**config.mk**
```make
export PLATFORM = asap7
export DESIGN_NAME = kws_utterance_controller
export DESIGN_NICKNAME = d
export VERILOG_FILES = /design/src/rtl/kws_utterance_controller_pkg.sv /design/src/rtl/kws_frame_fifo.sv /design/src/rtl/kws_utterance_controller.sv
export SDC_FILE = /design/constraint.sdc
export NUM_CORES = 1
export LEC_CHECK = 0
export BUFFER_PORTS_ARGS = -buffer_cell BUFx4_ASAP7_75t_R
export CAP_MARGIN = 20
export CORE_UTILIZATION = 55
export CORNER = WC
export DETAILED_ROUTE_END_ITERATION = 10
export GPL_ROUTABILITY_DRIVEN = 0
export PLACE_DENSITY_LB_ADDON = 0.08
export SYNTH_ARGS = -nofsm -noshare
export SYNTH_HDL_FRONTEND = slang
export SYNTH_SLANG_ARGS = --single-unit
```
**constraint.sdc**
```tcl
# times in ps, capacitances in fF
create_clock -name clk -period 495 [get_ports clk]
set_input_delay 24.75 -clock clk [delete_from_list [all_inputs] [get_ports clk]]
set_output_delay 24.75 -clock clk [all_outputs]
set_load 0.5 [all_outputs]
```
**src/rtl/kws_utterance_controller_pkg.sv**
```systemverilog
// Shared definitions for the keyword-spotting utterance controller.
//   FRAME_WIDTH  : packed {stop, s, f, amp, f1, f2} feature frame width
//   KW_TIMEOUT   : keyword code reported when no result arrives in time
//   utt_state_e  : controller FSM states
package kws_utterance_controller_pkg;

   // Existing feature field widths from the front-end.
   localparam int STOP_W = 1;
   localparam int S_W    = 1;
   localparam int F_W    = 1;
   localparam int AMP_W  = 8;
   localparam int F1_W   = 8;
   localparam int F2_W   = 8;

   localparam int FRAME_WIDTH = STOP_W + S_W + F_W + AMP_W + F1_W + F2_W;

   localparam logic [3:0] KW_TIMEOUT = 4'hF;

   typedef enum logic [2:0] {
      S_IDLE,
      S_CLEAR,
      S_STREAM,
      S_WAIT_KW,
      S_EMIT
   } utt_state_e;

endpackage

```
**src/rtl/kws_frame_fifo.sv**
```systemverilog
// Small frame buffer between the feature front-end and the HV generator.
//   clk, rst     : clock, asynchronous active-low reset
//   flush        : synchronous empty (pointers and count zeroed)
//   push/din     : write; accepted when not full, or when full with a pop
//   pop          : read; advances the head (ignored when empty)
//   dout         : current head, driven from storage registers
//   full, empty  : occupancy flags
module kws_frame_fifo #(
   parameter int WIDTH = 8,
   parameter int DEPTH = 4
) (
   input  logic             clk,
   input  logic             rst,
   input  logic             flush,
   input  logic             push,
   input  logic             pop,
   input  logic [WIDTH-1:0] din,
   output logic [WIDTH-1:0] dout,
   output logic             full,
   output logic             empty
);
   localparam int AW = $clog2(DEPTH);
   localparam logic [AW:0] DEPTH_C = (AW+1)'(DEPTH);

   logic [DEPTH-1:0][WIDTH-1:0] mem;
   logic [AW-1:0]               wr_ptr, rd_ptr;
   logic [AW:0]                 count;
   logic                        do_push, do_pop;

   assign full    = (count == DEPTH_C);
   assign empty   = (count == '0);
   assign do_pop  = pop && !empty;
   // A pop frees the slot in the same cycle, so a full FIFO can still take a push.
   assign do_push = push && (!full || do_pop);
   assign dout    = mem[rd_ptr];

   // DEPTH is a power of two, so the pointers wrap naturally.
   always_ff @(posedge clk or negedge rst) begin
      if (!rst) begin
         mem    <= '0;
         wr_ptr <= '0;
         rd_ptr <= '0;
         count  <= '0;
      end else if (flush) begin
         wr_ptr <= '0;
         rd_ptr <= '0;
         count  <= '0;
      end else begin
         if (do_push) begin
            mem[wr_ptr] <= din;
            wr_ptr      <= wr_ptr + 1'b1;
         end
         if (do_pop) rd_ptr <= rd_ptr + 1'b1;
         case ({do_push, do_pop})
            2'b10:   count <= count + 1'b1;
            2'b01:   count <= count - 1'b1;
            default: ;
         endcase
      end
   end

endmodule

```
**src/rtl/kws_utterance_controller.sv**
```systemverilog
// Sequences one keyword-spotting utterance: clears the temporal encoder,
// streams FRAMES_PER_UTT feature frames through a buffer to the HV generator,
// waits for the associative-memory keyword (or times out) and emits a result.
//   clk, rst               : clock, asynchronous active-low reset
//   start, abort           : single-cycle control pulses
//   in_valid/in_ready      : upstream frame handshake, in_frame payload
//   fin_valid/fin_ready    : frame handshake to HV generator, fin_frame payload
//   te_clear               : one-cycle temporal-encoder clear
//   kw_valid/kw_ready      : keyword handshake, kw_in payload
//   res_valid/res_ready    : result handshake, res_keyword (4'hF = timeout)
//   busy                   : not idle
module kws_utterance_controller
   import kws_utterance_controller_pkg::*;
#(
   parameter int FRAMES_PER_UTT = 40,
   parameter int FIFO_DEPTH     = 4,
   parameter int RESULT_TIMEOUT = 1024
) (
   input  logic                   clk,
   input  logic                   rst,
   input  logic                   start,
   input  logic                   abort,
   input  logic                   in_valid,
   output logic                   in_ready,
   input  logic [FRAME_WIDTH-1:0] in_frame,
   output logic                   fin_valid,
   input  logic                   fin_ready,
   output logic [FRAME_WIDTH-1:0] fin_frame,
   output logic                   te_clear,
   input  logic                   kw_valid,
   output logic                   kw_ready,
   input  logic [3:0]             kw_in,
   output logic                   res_valid,
   input  logic                   res_ready,
   output logic [3:0]             res_keyword,
   output logic                   busy
);
   localparam logic [7:0] CNT_N    = 8'(FRAMES_PER_UTT);
   localparam logic [7:0] CNT_LAST = 8'(FRAMES_PER_UTT - 1);
   localparam int         TW       = $clog2(RESULT_TIMEOUT + 1);
   localparam logic [TW-1:0] T_LAST = TW'(RESULT_TIMEOUT - 1);

   utt_state_e    state, nxt;
   logic [7:0]    acc_cnt, sent_cnt;
   logic [TW-1:0] timer;
   logic          start_latch;
   logic          fifo_full, fifo_empty;
   logic          push, pop, abort_take, clr;

   assign abort_take = abort && (state == S_CLEAR || state == S_STREAM || state == S_WAIT_KW);
   assign clr        = (state == S_CLEAR) || abort_take;

   assign in_ready  = (state == S_STREAM) && !fifo_full && (acc_cnt < CNT_N);
   assign kw_ready  = (state == S_WAIT_KW);
   assign fin_valid = (state == S_STREAM) && !fifo_empty;
   // A frame accepted in the abort cycle is dropped rather than buffered.
   assign push      = in_valid && in_ready && !abort_take;
   assign pop       = fin_valid && fin_ready;

   kws_frame_fifo #(
      .WIDTH (FRAME_WIDTH),
      .DEPTH (FIFO_DEPTH)
   ) u_fifo (
      .clk   (clk),
      .rst   (rst),
      .flush (clr),
      .push  (push),
      .pop   (pop),
      .din   (in_frame),
      .dout  (fin_frame),
      .full  (fifo_full),
      .empty (fifo_empty)
   );

   always_comb begin
      nxt = state;
      case (state)
         S_IDLE:    if (start) nxt = S_CLEAR;
         S_CLEAR:   nxt = S_STREAM;
         S_STREAM:  if (pop && sent_cnt == CNT_LAST) nxt = S_WAIT_KW;
         S_WAIT_KW: if (kw_valid || timer == T_LAST) nxt = S_EMIT;
         // A start arriving in the handshake cycle counts as already latched.
         S_EMIT:    if (res_ready) nxt = (start_latch || start) ? S_CLEAR : S_IDLE;
         default:   nxt = S_IDLE;
      endcase
      if (abort_take) nxt = S_IDLE;
   end

   always_ff @(posedge clk or negedge rst) begin
      if (!rst) begin
         state       <= S_IDLE;
         acc_cnt     <= '0;
         sent_cnt    <= '0;
         timer       <= '0;
         start_latch <= 1'b0;
         te_clear    <= 1'b0;
         busy        <= 1'b0;
         res_valid   <= 1'b0;
         res_keyword <= '0;
      end else begin
         state     <= nxt;
         te_clear  <= (nxt == S_CLEAR) || abort_take;
         busy      <= (nxt != S_IDLE);
         res_valid <= (nxt == S_EMIT);

         if (clr) begin
            acc_cnt  <= '0;
            sent_cnt <= '0;
         end else begin
            if (push) acc_cnt  <= acc_cnt + 8'd1;
            if (pop)  sent_cnt <= sent_cnt + 8'd1;
         end

         // Timer idles at zero outside WAIT_KW, so it starts clean on entry.
         if (state == S_WAIT_KW) timer <= timer + 1'b1;
         else                    timer <= '0;

         if (state == S_WAIT_KW && nxt == S_EMIT)
            res_keyword <= kw_valid ? kw_in : KW_TIMEOUT;

         // Latch is consumed on entering CLEAR; extra pulses collapse into it.
         if (abort_take || nxt == S_CLEAR) start_latch <= 1'b0;
         else if (start && state != S_IDLE) start_latch <= 1'b1;
      end
   end

endmodule
```
==> impl_results.md, run 1 <==
- Number of synthesized register bits: between 150 and 200
- Worst vdd ir: between 2 and 2.5 mV
- Area taken by flip-flops and latches: about 58 sq um
- Global-route wire length before repair: approximately 3.4 mm
- Die Height: about 16 um
- Final hold slack: ~2.8 ps
- Util after Layout: about 69%
- Syn_area_per_cell: approximately 0.15 sq um
- Clock sinks: ~150
- Slew Limit Fails: 0
- Chip width: 16.4 um
- Top-count cell post-synth: DFFASRHQNx1
- Initial Utilization: 55.7%
- Largest net degree at the start of global routing: slightly above 70
- Final setup margin: between 2 and 2.5 ps
- Site Rows: 53
- Final setup violation count: 0
- Clock Root Buffer: BUFx4
- Final WL: 2.09 mm
- Yosys warnings: 1
- Slew headroom: between 20 and 30%
- Die area: between 200 and 300 sq um
- Final period util: around 100%
- DR iter-0 viols: around 250
- Post-Layout Cell Count: roughly 1200
- I/O Buffers: between 70 and 80
- Dpl hpwl: between 1 and 1.5 mm
- Status: finished clean
- Crit path DAT: between 500 and 600 ps
- Leak Pwr: roughly 1.5 uW
- Top FF cell, synth: DFFASRHQNx1
- Synth cell types: 35
- Core footprint: about 210 sq um
- Worst hold path type: in -> async
- FFs w/ async S/R, synth: 100%
- Initial DRT Pass Iterations: 4
- Final Skew: 8.46 ps
- Post-Place Worst Slack: roughly 40 ps
- Vias in the first global route: about 7400
- Most area-consuming cells after synthesis: DFFASRHQNx1, AO21x1, NAND2x1
- I/O pins: 76
- Syn Inst Count: 779
- Vias: 7940
- Routed Antenna Nets: 0
- Worst slew pin tran: about 240 ps
- CP Max Fanout: 24
- Clock latency on the worst-skew pair: 123 ps
- Area leader, netlist: DFFASRHQNx1
- Multi-input logic area: slightly below 50 sq um
- Layout Nets: between 1000 and 1500
- Hold Fails Final Rpt: 0
- Fillers: 1090
- MaxCap Viol Count: 0
- Mapped Area: between 100 and 150 sq um
- Overall power: 976 uW
- Pwr dens: slightly below 7000 nW/um^2
- CTS tree: built
- GRT overflow: 0
- Clock buffer depth: 2
- FMAX: between 2000 and 2500 MHz
- Routed WL per cell: 1.73 um
- Startpoint types: flop
- RSZ-0062 raised after global routing: true
- DRC violations left: 0
- Area grow syn2layout: 23.7%
- Crit end category: flop
- N_diodes: 0
- Routed vias/inst: between 6 and 7
- Post-layout min period: 493 ps
- H-tree depth: 4
- TritonCTS Buffers: 17
- Fraction of layout cells with a size suffix above 1: ~32%
- Synth top cells by count: DFFASRHQNx1, AO21x1, NAND2x1, NOR2x1, INVx1
- Yosys top cell area share: between 50 and 60%
- Register area share after synthesis: about half
- Placed cells: about 1100
- CP required: between 500 and 600 ps
- Worst setup path class: reg -> reg
- All-Layer GR Usage: 9.77%
- CTS clk-pin slew, worst paths: approximately 24 ps
==> metal layers <==
layer | routed length [um] | global-route usage, % | vias to the layer above
M1 | - | - | 3053
M2 | 796 | 22.8 | 4436
M3 | 1070 | 20.3 | 396
M4 | 179 | 2.44 | 55
M5 | 49 | 2.52 | 0
M6 | 0 | 0 | 0
M7 | 0 | 0 | -
==> state kept, by name (all words and copies together) (netlist names) <==
signal         flops
acc_cnt            8
res_keyword        4
res_valid          1
u_fifo.rd_ptr      2
sent_cnt           8
state              2
u_fifo.wr_ptr      2
start_latch        1
busy               1
u_fifo.count       3
timer             11
te_clear           1
u_fifo.mem       108
==> repair_timing <==
action,in CTS,in global routing
setup endpoints to repair,25,34
endpoints found under the hold margin,187,17
hold buffers,74,10
setup buffers,3,1
cloned,0,0
pin swaps,0,1
==> path summary, 6_finish.rpt <==
path | cells after the start | start | slack (ps) | to
worst max register to register | 7 | state[0] | 2 | u_fifo.mem[40]
min in group clk | 4 | in_frame[9] | 5 | u_fifo.mem[63]
worst min-delay path | 5 | rst | 3 | acc_cnt[3]
max in group asynchronous | 5 | rst | 385 | acc_cnt[6]
worst min register to register | 1 | acc_cnt[7] | 93 | acc_cnt[7]
worst max-delay path | 7 | state[0] | 2 | u_fifo.mem[40]
==> placed cells by master, fill, tap and decap left out, drive strengths merged <==
master / count
BUF: 216
DFFASRHQN: 152
TIEHI: 152
AO21: 107
NAND2: 100
NOR2: 85
INV: 83
OA21: 66
OA211: 27
AND3: 25
AND2: 14
OR3: 12
OR4: 9
OAI21: 9
OR2: 8
OR5: 7
XOR2: 7
AOI21: 4
NAND3: 4
XNOR2: 4
AND5: 4
AND4: 3
AOI211: 2
AO221: 1
AO32: 1
AO211: 1
NOR3: 1
AO31: 1
==> per-stage QoR <==
stage               setup TNS [ps]  instance area [sq um]
global route                  -116                    142
global placement                 0                    130
finish                           0                    142
floorplan                        0                    121
detailed placement               0                    130
CTS                          -6.18                    141
==> final cells by class <==
type                            instances  area share, %
Clock inverter                          6          0.339
Timing Repair Buffer                  193           12.4
Inverter                               77           2.39
Clock buffer                           23           3.08
Multi-Input combinational cell        502           34.4
Tap cell                              106           2.18
Tie cell                              152           4.68
Sequential cell                       152           40.6
==> report_power, final <==
| group | internal [uW] | switching [uW] |
|---|---|---|
| sequential | 341 | 47.1 |
| clock | 146 | 104 |
| combinational | 207 | 129 |
| total | 694 | 280 |
==> kinds of logic after synthesis <==
family,Yosys count,share of synthesized area (%)
AND/OR/NAND/NOR,272,21.9
AO/OA/AOI/OAI,219,19.0
flip-flops,152,50.2
buffers and inverters,124,7.34
XOR/XNOR,11,1.54
other,1,0.0381
==> critical path: stages, from the launching register on <==
cell and delay (ps):
DFFASRHQNx1 119, BUFx2 53, NAND2x2 27, AND3x1 38, OR5x1 83, BUFx5 64
NAND2x1 28, OA21x2 34
No activity file was read; power rests on OpenSTA's default activity.
==> run 2: changes to the inputs <==
- SETUP_SLACK_MARGIN: unset -> 15.0
==> run 2 against run 1 <==
Net effect:
- non-clock buffer count increased by 10
- die area unchanged
- cell count rose by 0.83%
- largest cell class unchanged
- fmax is 0.32% higher
- register-to-register slack gained 26 ps
- first-iteration DRC count shrank 1.6%
- hold slack worse by 0.38 ps
- wire length increased by 4.7%
- sequential power about the same
- global-route usage is essentially flat
- combinational power up 4%
- utilization grew 1.3 points
==> impl_results.md, run 2 (synthesis results as in run 1) <==
- Clock buffer depth: 2 (unchanged)
- All-Layer GR Usage: 9.81% (+0.034 points)
- Initial Utilization: 55.7% (unchanged)
- Fillers: 1067 (-2.1%)
- FF-to-FF setup slack: 28 ps (+26 ps)
- CP required: 470 ps (-113 ps)
- Clock Root Buffer: BUFx4
- CP Max Fanout: 7 (-71%)
- Final setup violation count: 0 (unchanged)
- Worst slew pin tran: 195 ps (-42.9 ps)
- Peak per-stage delay on the critical path: 110 ps (-9 ps)
- RSZ-0062 raised after global routing: true
- Vias in the first global route: 7444 (+0.30%)
- Post-layout min period: 491 ps (-1.58 ps)
- M2 WL: 813 um (+2.1%)
- Final WL: 2.19 mm (+4.7%)
- Largest regs: u_fifo.mem: 108 flops, timer: 11 flops
- Clock sinks: 152 (unchanged)
- Flip-flop count of the largest register after layout: 108 (unchanged)
- Post-Place Worst Slack: 39.9 ps (unchanged)
- Util after Layout: 70.1% (+1.3 points)
- Largest net degree at the start of global routing: 71 (unchanged)
- DRC violations left: 0 (unchanged)
- Crit path DAT: 467 ps (-115 ps)
- H-tree depth: 4 (unchanged)
- Routed WL per cell: 1.80 um (+3.8%)
- Status: finished clean
- Layout Nets: 1144 (+0.88%)
- Reg2Reg Capture Point: u_fifo.mem[96]
- Overall power: 989 uW (+1.4%)
- FMAX: 2040 MHz (+0.32%)
- Crit-path cells: BUFx6f > BUFx12f > NAND2x2 > OA211x2 > AO21x1 > BUFx4f
- Worst hold path type: in -> async
- Final period util: 99.2% (-0.32 points)
- Dpl hpwl: 1.34 mm (unchanged)
- Chip width: 16.4 um (unchanged)
- CTS tree: built
- R2R cell count: 7 (unchanged)
- Crit end category: primary output
- Die Height: 16.4 um (unchanged)
- Most frequent cells in the layout: DFFASRHQNx1, TIEHIx1, AO21x1, BUFx2, NAND2x1
- Leak Pwr: 1.60 uW (+4.1%)
- CTS clk-pin slew, worst paths: 23 ps (about the same)
- Final setup margin: 3.73 ps (+1.58 ps)
- TritonCTS Buffers: 17 (unchanged)
- Site Rows: 53 (unchanged)
- DR iter-0 viols: 241 (-1.6%)
- Area taken by flip-flops and latches: 57.6 sq um (unchanged)
- Slew Limit Fails: 0 (unchanged)
- Hold Fails Final Rpt: 0 (unchanged)
- I/O pins: 76 (unchanged)
- Routed vias/inst: 6.62 (+0.98%)
- Vias: 8084 (+1.8%)
- Area grow syn2layout: 25.9%
- Initial DRT Pass Iterations: 3 (-1)
- Die area: 271 sq um (unchanged)
- Worst flop-to-flop path startpoint: state[0]
- Final Skew: 8.30 ps (-0.159 ps)
- Multi-input logic area: 49.6 sq um (+1.4%)
- WL M4: 196 um (+9.5%)
- Pwr dens: 6840 nW/um^2 (-0.42%)
- N_diodes: 0 (unchanged)
- GRT overflow: 0 (unchanged)
- Top reg by flops: u_fifo.mem
- Worst setup path class: reg -> out
- Startpoint types: flop
- Global-route wire length before repair: 3.46 mm (+0.44%)
- Core footprint: 206 sq um (unchanged)
- Routed Antenna Nets: 0 (unchanged)
- Fraction of layout cells with a size suffix above 1: 34.1% (+1.7 points)
- M3 WL: 1.13 mm (+5.9%)
- Clock latency on the worst-skew pair: 123 ps (about the same)
- MaxCap Viol Count: 0 (unchanged)
- Worst vdd ir: 2.43 mV (+8.5%)
- Slew headroom: 39.1% (+13 points)
- Slowest stage cell, crit path: DFFASRHQNx1
- I/O Buffers: 75 (unchanged)
[run 2: cell types whose count changed in the layout (fill, tap and decap cells not counted), sizes merged]
cell  before  now
BUF      216  226
[run 2: per-stage QoR]
stage	cell area, sq um	TNS [ps]	hold slack, ps	cells
after global routing	145	-75.2	0.0275	1221
after CTS	141	-0.333	0.0766	1201
after detailed placement	130	0	52.9	1094
after global placement	130	0	54.4	1094
after floorplan	121	0	-3.50	930
final	145	0	2.43	1221
[run 2: critical path: cells and delay by family (launching register included)]
| family | cells | cell delay [ps] |
|---|---|---|
| AO/OA/AOI/OAI | 2 | 97 |
| flip-flops | 1 | 110 |
| AND/OR/NAND/NOR | 1 | 13 |
| buffers and inverters | 3 | 118 |
[run 2: power by group]
group | internal [uW] | switching (uW) | total, uW | leakage (uW)
combinational | 213 | 135 | 349 | 1.11
clock | 146 | 104 | 250 | 0.0963
sequential | 341 | 48.8 | 390 | 0.393
total | 700 | 287 | 989 | 1.60
[run 2: metal layers]
| layer | GRT usage (%) | up-vias | part of all wire [%] |
|---|---|---|---|
| M3 | 20.4 | 444 | 52 |
| M5 | 2.52 | 0 | 2.2 |
| M4 | 2.44 | 57 | 8.9 |
| M7 | 0 | - | 0 |
| M2 | 22.7 | 4510 | 37 |
| M1 | - | 3073 | - |
| M6 | 0 | 0 | 0 |
[run 2: cell type report]
class | count | share of cell area [%]
Tap cell | 106 | 2.14
Tie cell | 152 | 4.60
Timing Repair Buffer | 203 | 13.4
Clock buffer | 23 | 3.02
Multi-Input combinational cell | 502 | 34.3
Clock inverter | 6 | 0.333
Sequential cell | 152 | 39.8
Inverter | 77 | 2.35
[run 2: how the worst max path moves through the flow]
stage	from	end	slack, ps	depth (start not counted)
detailed placement	state[0]	u_fifo.mem[107]	40	6
floorplan	state[0]	u_fifo.mem[51]	38	8
CTS	state[1]	kw_ready	-0.3	6
finish	u_fifo.rd_ptr[1]	fin_frame[1]	4	6
global placement	state[0]	u_fifo.mem[101]	45	6
global route	u_fifo.rd_ptr[1]	fin_frame[26]	-11	6
[run 2: repair_timing]
action / 4_1_cts / 5_1_grt
endpoints found under the setup margin: 29 / 42
hold buffers: 74 / 10
pin swaps: 10 / 10
gates cloned: 0 / 5
endpoints found under the hold margin: 187 / 15
setup buffers: 4 / 5
==> run 3: changes to the inputs <==
- CORE_UTILIZATION: 55 -> 60
==> run 3 against run 2 <==
Net effect:
- critical path depth up 1
- register-to-register slack got worse by 7 ps
- sequential power about the same
- clock power grew 11%
- final area hardly changed
- critical endpoint is now u_fifo.mem[92]
- largest cell class unchanged
==> impl_results.md, run 3 (synthesis results as in run 1) <==
- Status: finished clean
- Worst hold path type: in -> reg
- WHS Path Cells: 4
- I/O Buffers: 75 (unchanged)
- Startpoint types: flop
- Crit end category: flop
- CTS tree: built
- Pwr dens: 7010 nW/um^2 (+2.4%)
- Worst Setup SP: state[0]
- Slew Limit Fails: 0 (unchanged)
- CP top delay family: simple AND/OR/NAND/NOR gates
- Largest net degree at the start of global routing: 77 (+8.5%)
- Worst slew pin tran: 200 ps (+4.98 ps)
- GRT overflow: 0 (unchanged)
- Overall power: 1010 uW (+2.5%)
- Post-layout min period: 474 ps (-17.1 ps)
- Final WL: 2.37 mm (+7.9%)
- Routed WL per cell: 1.93 um (+7.8%)
- Final period util: 95.8% (-3.4 points)
- Routed vias/inst: 6.79 (+2.5%)
- Placed Area: 129 sq um (-0.54%)
- Core footprint: 186 sq um (-9.9%)
- Slew headroom: 37.5% (-1.6 points)
- Crit-path cells: BUFx3 > NAND2x2 > AO211x2 > OR5x1 > BUFx10 > NAND2x1 > OA21x2
- Fraction of layout cells with a size suffix above 1: 33.5% (-0.60 points)
- TritonCTS Buffers: 17 (unchanged)
- RSZ-0062 raised after global routing: true
- FF-to-FF setup slack: 21 ps (-7 ps)
- Die area: 251 sq um (-7.3%)
- Crit path DAT: 563 ps (+97 ps)
- Min-delay src: in_frame[21]
- Clock buffer depth: 2 (unchanged)
- CP Max Fanout: 21 (+14)
- DRC violations left: 0 (unchanged)
- FMAX: 2110 MHz (+3.6%)
- Chip width: 15.8 um (-3.7%)
- Design area: 145 sq um (about the same)
- R2R cell count: 7 (unchanged)
- Clock sinks: 152 (unchanged)
- Leak Pwr: 1.62 uW (+1.0%)
- Reg2Reg Capture Point: u_fifo.mem[92]
- Worst setup path class: reg -> reg
- MaxCap Viol Count: 0 (unchanged)
- Worst vdd ir: 2.51 mV (+3.2%)
- Multi-input logic area: 48.9 sq um (-1.4%)
- Total negative setup slack: 0 ps (unchanged)
- Clock latency on the worst-skew pair: 124 ps (about the same)
- Final Skew: 8.98 ps (+0.679 ps)
- DR iter-0 viols: 214 (-11%)
- Initial Utilization: 61.8% (+6.1 points)
- Dpl hpwl: 1.40 mm (+4.9%)
- H-tree depth: 4 (unchanged)
- Top reg by flops: u_fifo.mem
- Area grow syn2layout: 26.0% (about the same)
- CP required: 584 ps (+114 ps)
- CTS clk-pin slew, worst paths: 24 ps (about the same)
- Slowest stage cell, crit path: DFFASRHQNx1
- Hold endpoint: u_fifo.mem[75]
- Worst flop-to-flop path startpoint: state[0]
- Site Rows: 50 (-5.7%)
- N_diodes: 0 (unchanged)
- Vias in the first global route: 7722 (+3.7%)
- Final setup violation count: 0 (unchanged)
- Largest regs: u_fifo.mem: 108 flops, timer: 11 flops
- Bufs and invs on worst path: 2 (-1)
- I/O pins: 76 (unchanged)
- Clock Root Buffer: BUFx4
- Initial DRT Pass Iterations: 4 (+1)
- Fillers: 866 (-19%)
- Layout Nets: 1149 (+0.44%)
- Routed Antenna Nets: 0 (unchanged)
- Peak per-stage delay on the critical path: 98 ps (-12 ps)
- Hold Fails Final Rpt: 0 (unchanged)
- All-Layer GR Usage: 11.2% (+1.4 points)
- Area taken by flip-flops and latches: 57.6 sq um (unchanged)
- Most frequent cells in the layout: DFFASRHQNx1, TIEHIx1, AO21x1, BUFx2, NAND2x1
- Vias: 8303 (+2.7%)
- Flip-flop count of the largest register after layout: 108 (unchanged)
- Global-route wire length before repair: 3.66 mm (+5.7%)
- Die Height: 15.8 um (-3.7%)
[run 3: report_power, final]
part / switching [uW] / internal (uW) / total (uW)
Combinational: 136 / 210 / 347
Sequential: 47.6 / 341 / 389
Clock: 109 / 169 / 278
[run 3: tightest hold or removal path, cell delays in order]
cell    delay, ps
BUFx2          23
BUFx4          37
BUFx2          33
AO21x1         32
[run 3: final cells by class]
class	instances	share of cell area [%]
clock buffers	26	3.49
clock inverters	6	0.383
inverters	77	2.36
multi-input cells	502	33.8
flip-flops and latches	152	39.8
well taps	100	2.02
tie cells	152	4.60
repair buffers	207	13.5
repair inverters	1	0.0504
[run 3: how the worst max path moves through the flow]
stage                     endpoint  slack [ps]  cells after the start
CTS                  fin_frame[15]          12                      4
finish              u_fifo.mem[92]          21                      7
floorplan           u_fifo.mem[51]          38                      8
detailed placement  u_fifo.mem[82]          24                      6
global placement    u_fifo.mem[98]          34                      6
global route              in_ready           6                      6
[run 3: repair_timing]
item,in CTS,in global routing
pin swaps,0,1
cloned,2,5
setup endpoints to repair,29,87
hold endpoints to repair,193,17
setup buffers,6,9
hold buffers,75,12
[run 3: per-stage QoR]
step / hold slack, ps / util [%] / setup WS (ps) / std cells
after floorplan: -3.50 / - / 38.1 / 930
after global placement: 57.1 / 69.6 / 33.8 / 1082
after detailed placement: 56.5 / 69.6 / 24.3 / 1082
after CTS: 0.108 / 76.3 / 12.2 / 1197
after global routing: -0.401 / 77.8 / 5.83 / 1223
final: 4.22 / 77.8 / 20.8 / 1223
[run 3: metal layers]
metal	part of all wire [%]	GRT usage [%]	vias to the layer above	wire [um]
M2	32	25.1	4513	749
M3	53	23.9	634	1250
M7	0	0	-	0
M4	13	3.04	70	312
M1	-	-	3086	-
M5	2.2	2.64	0	53
M6	0	0	0	0
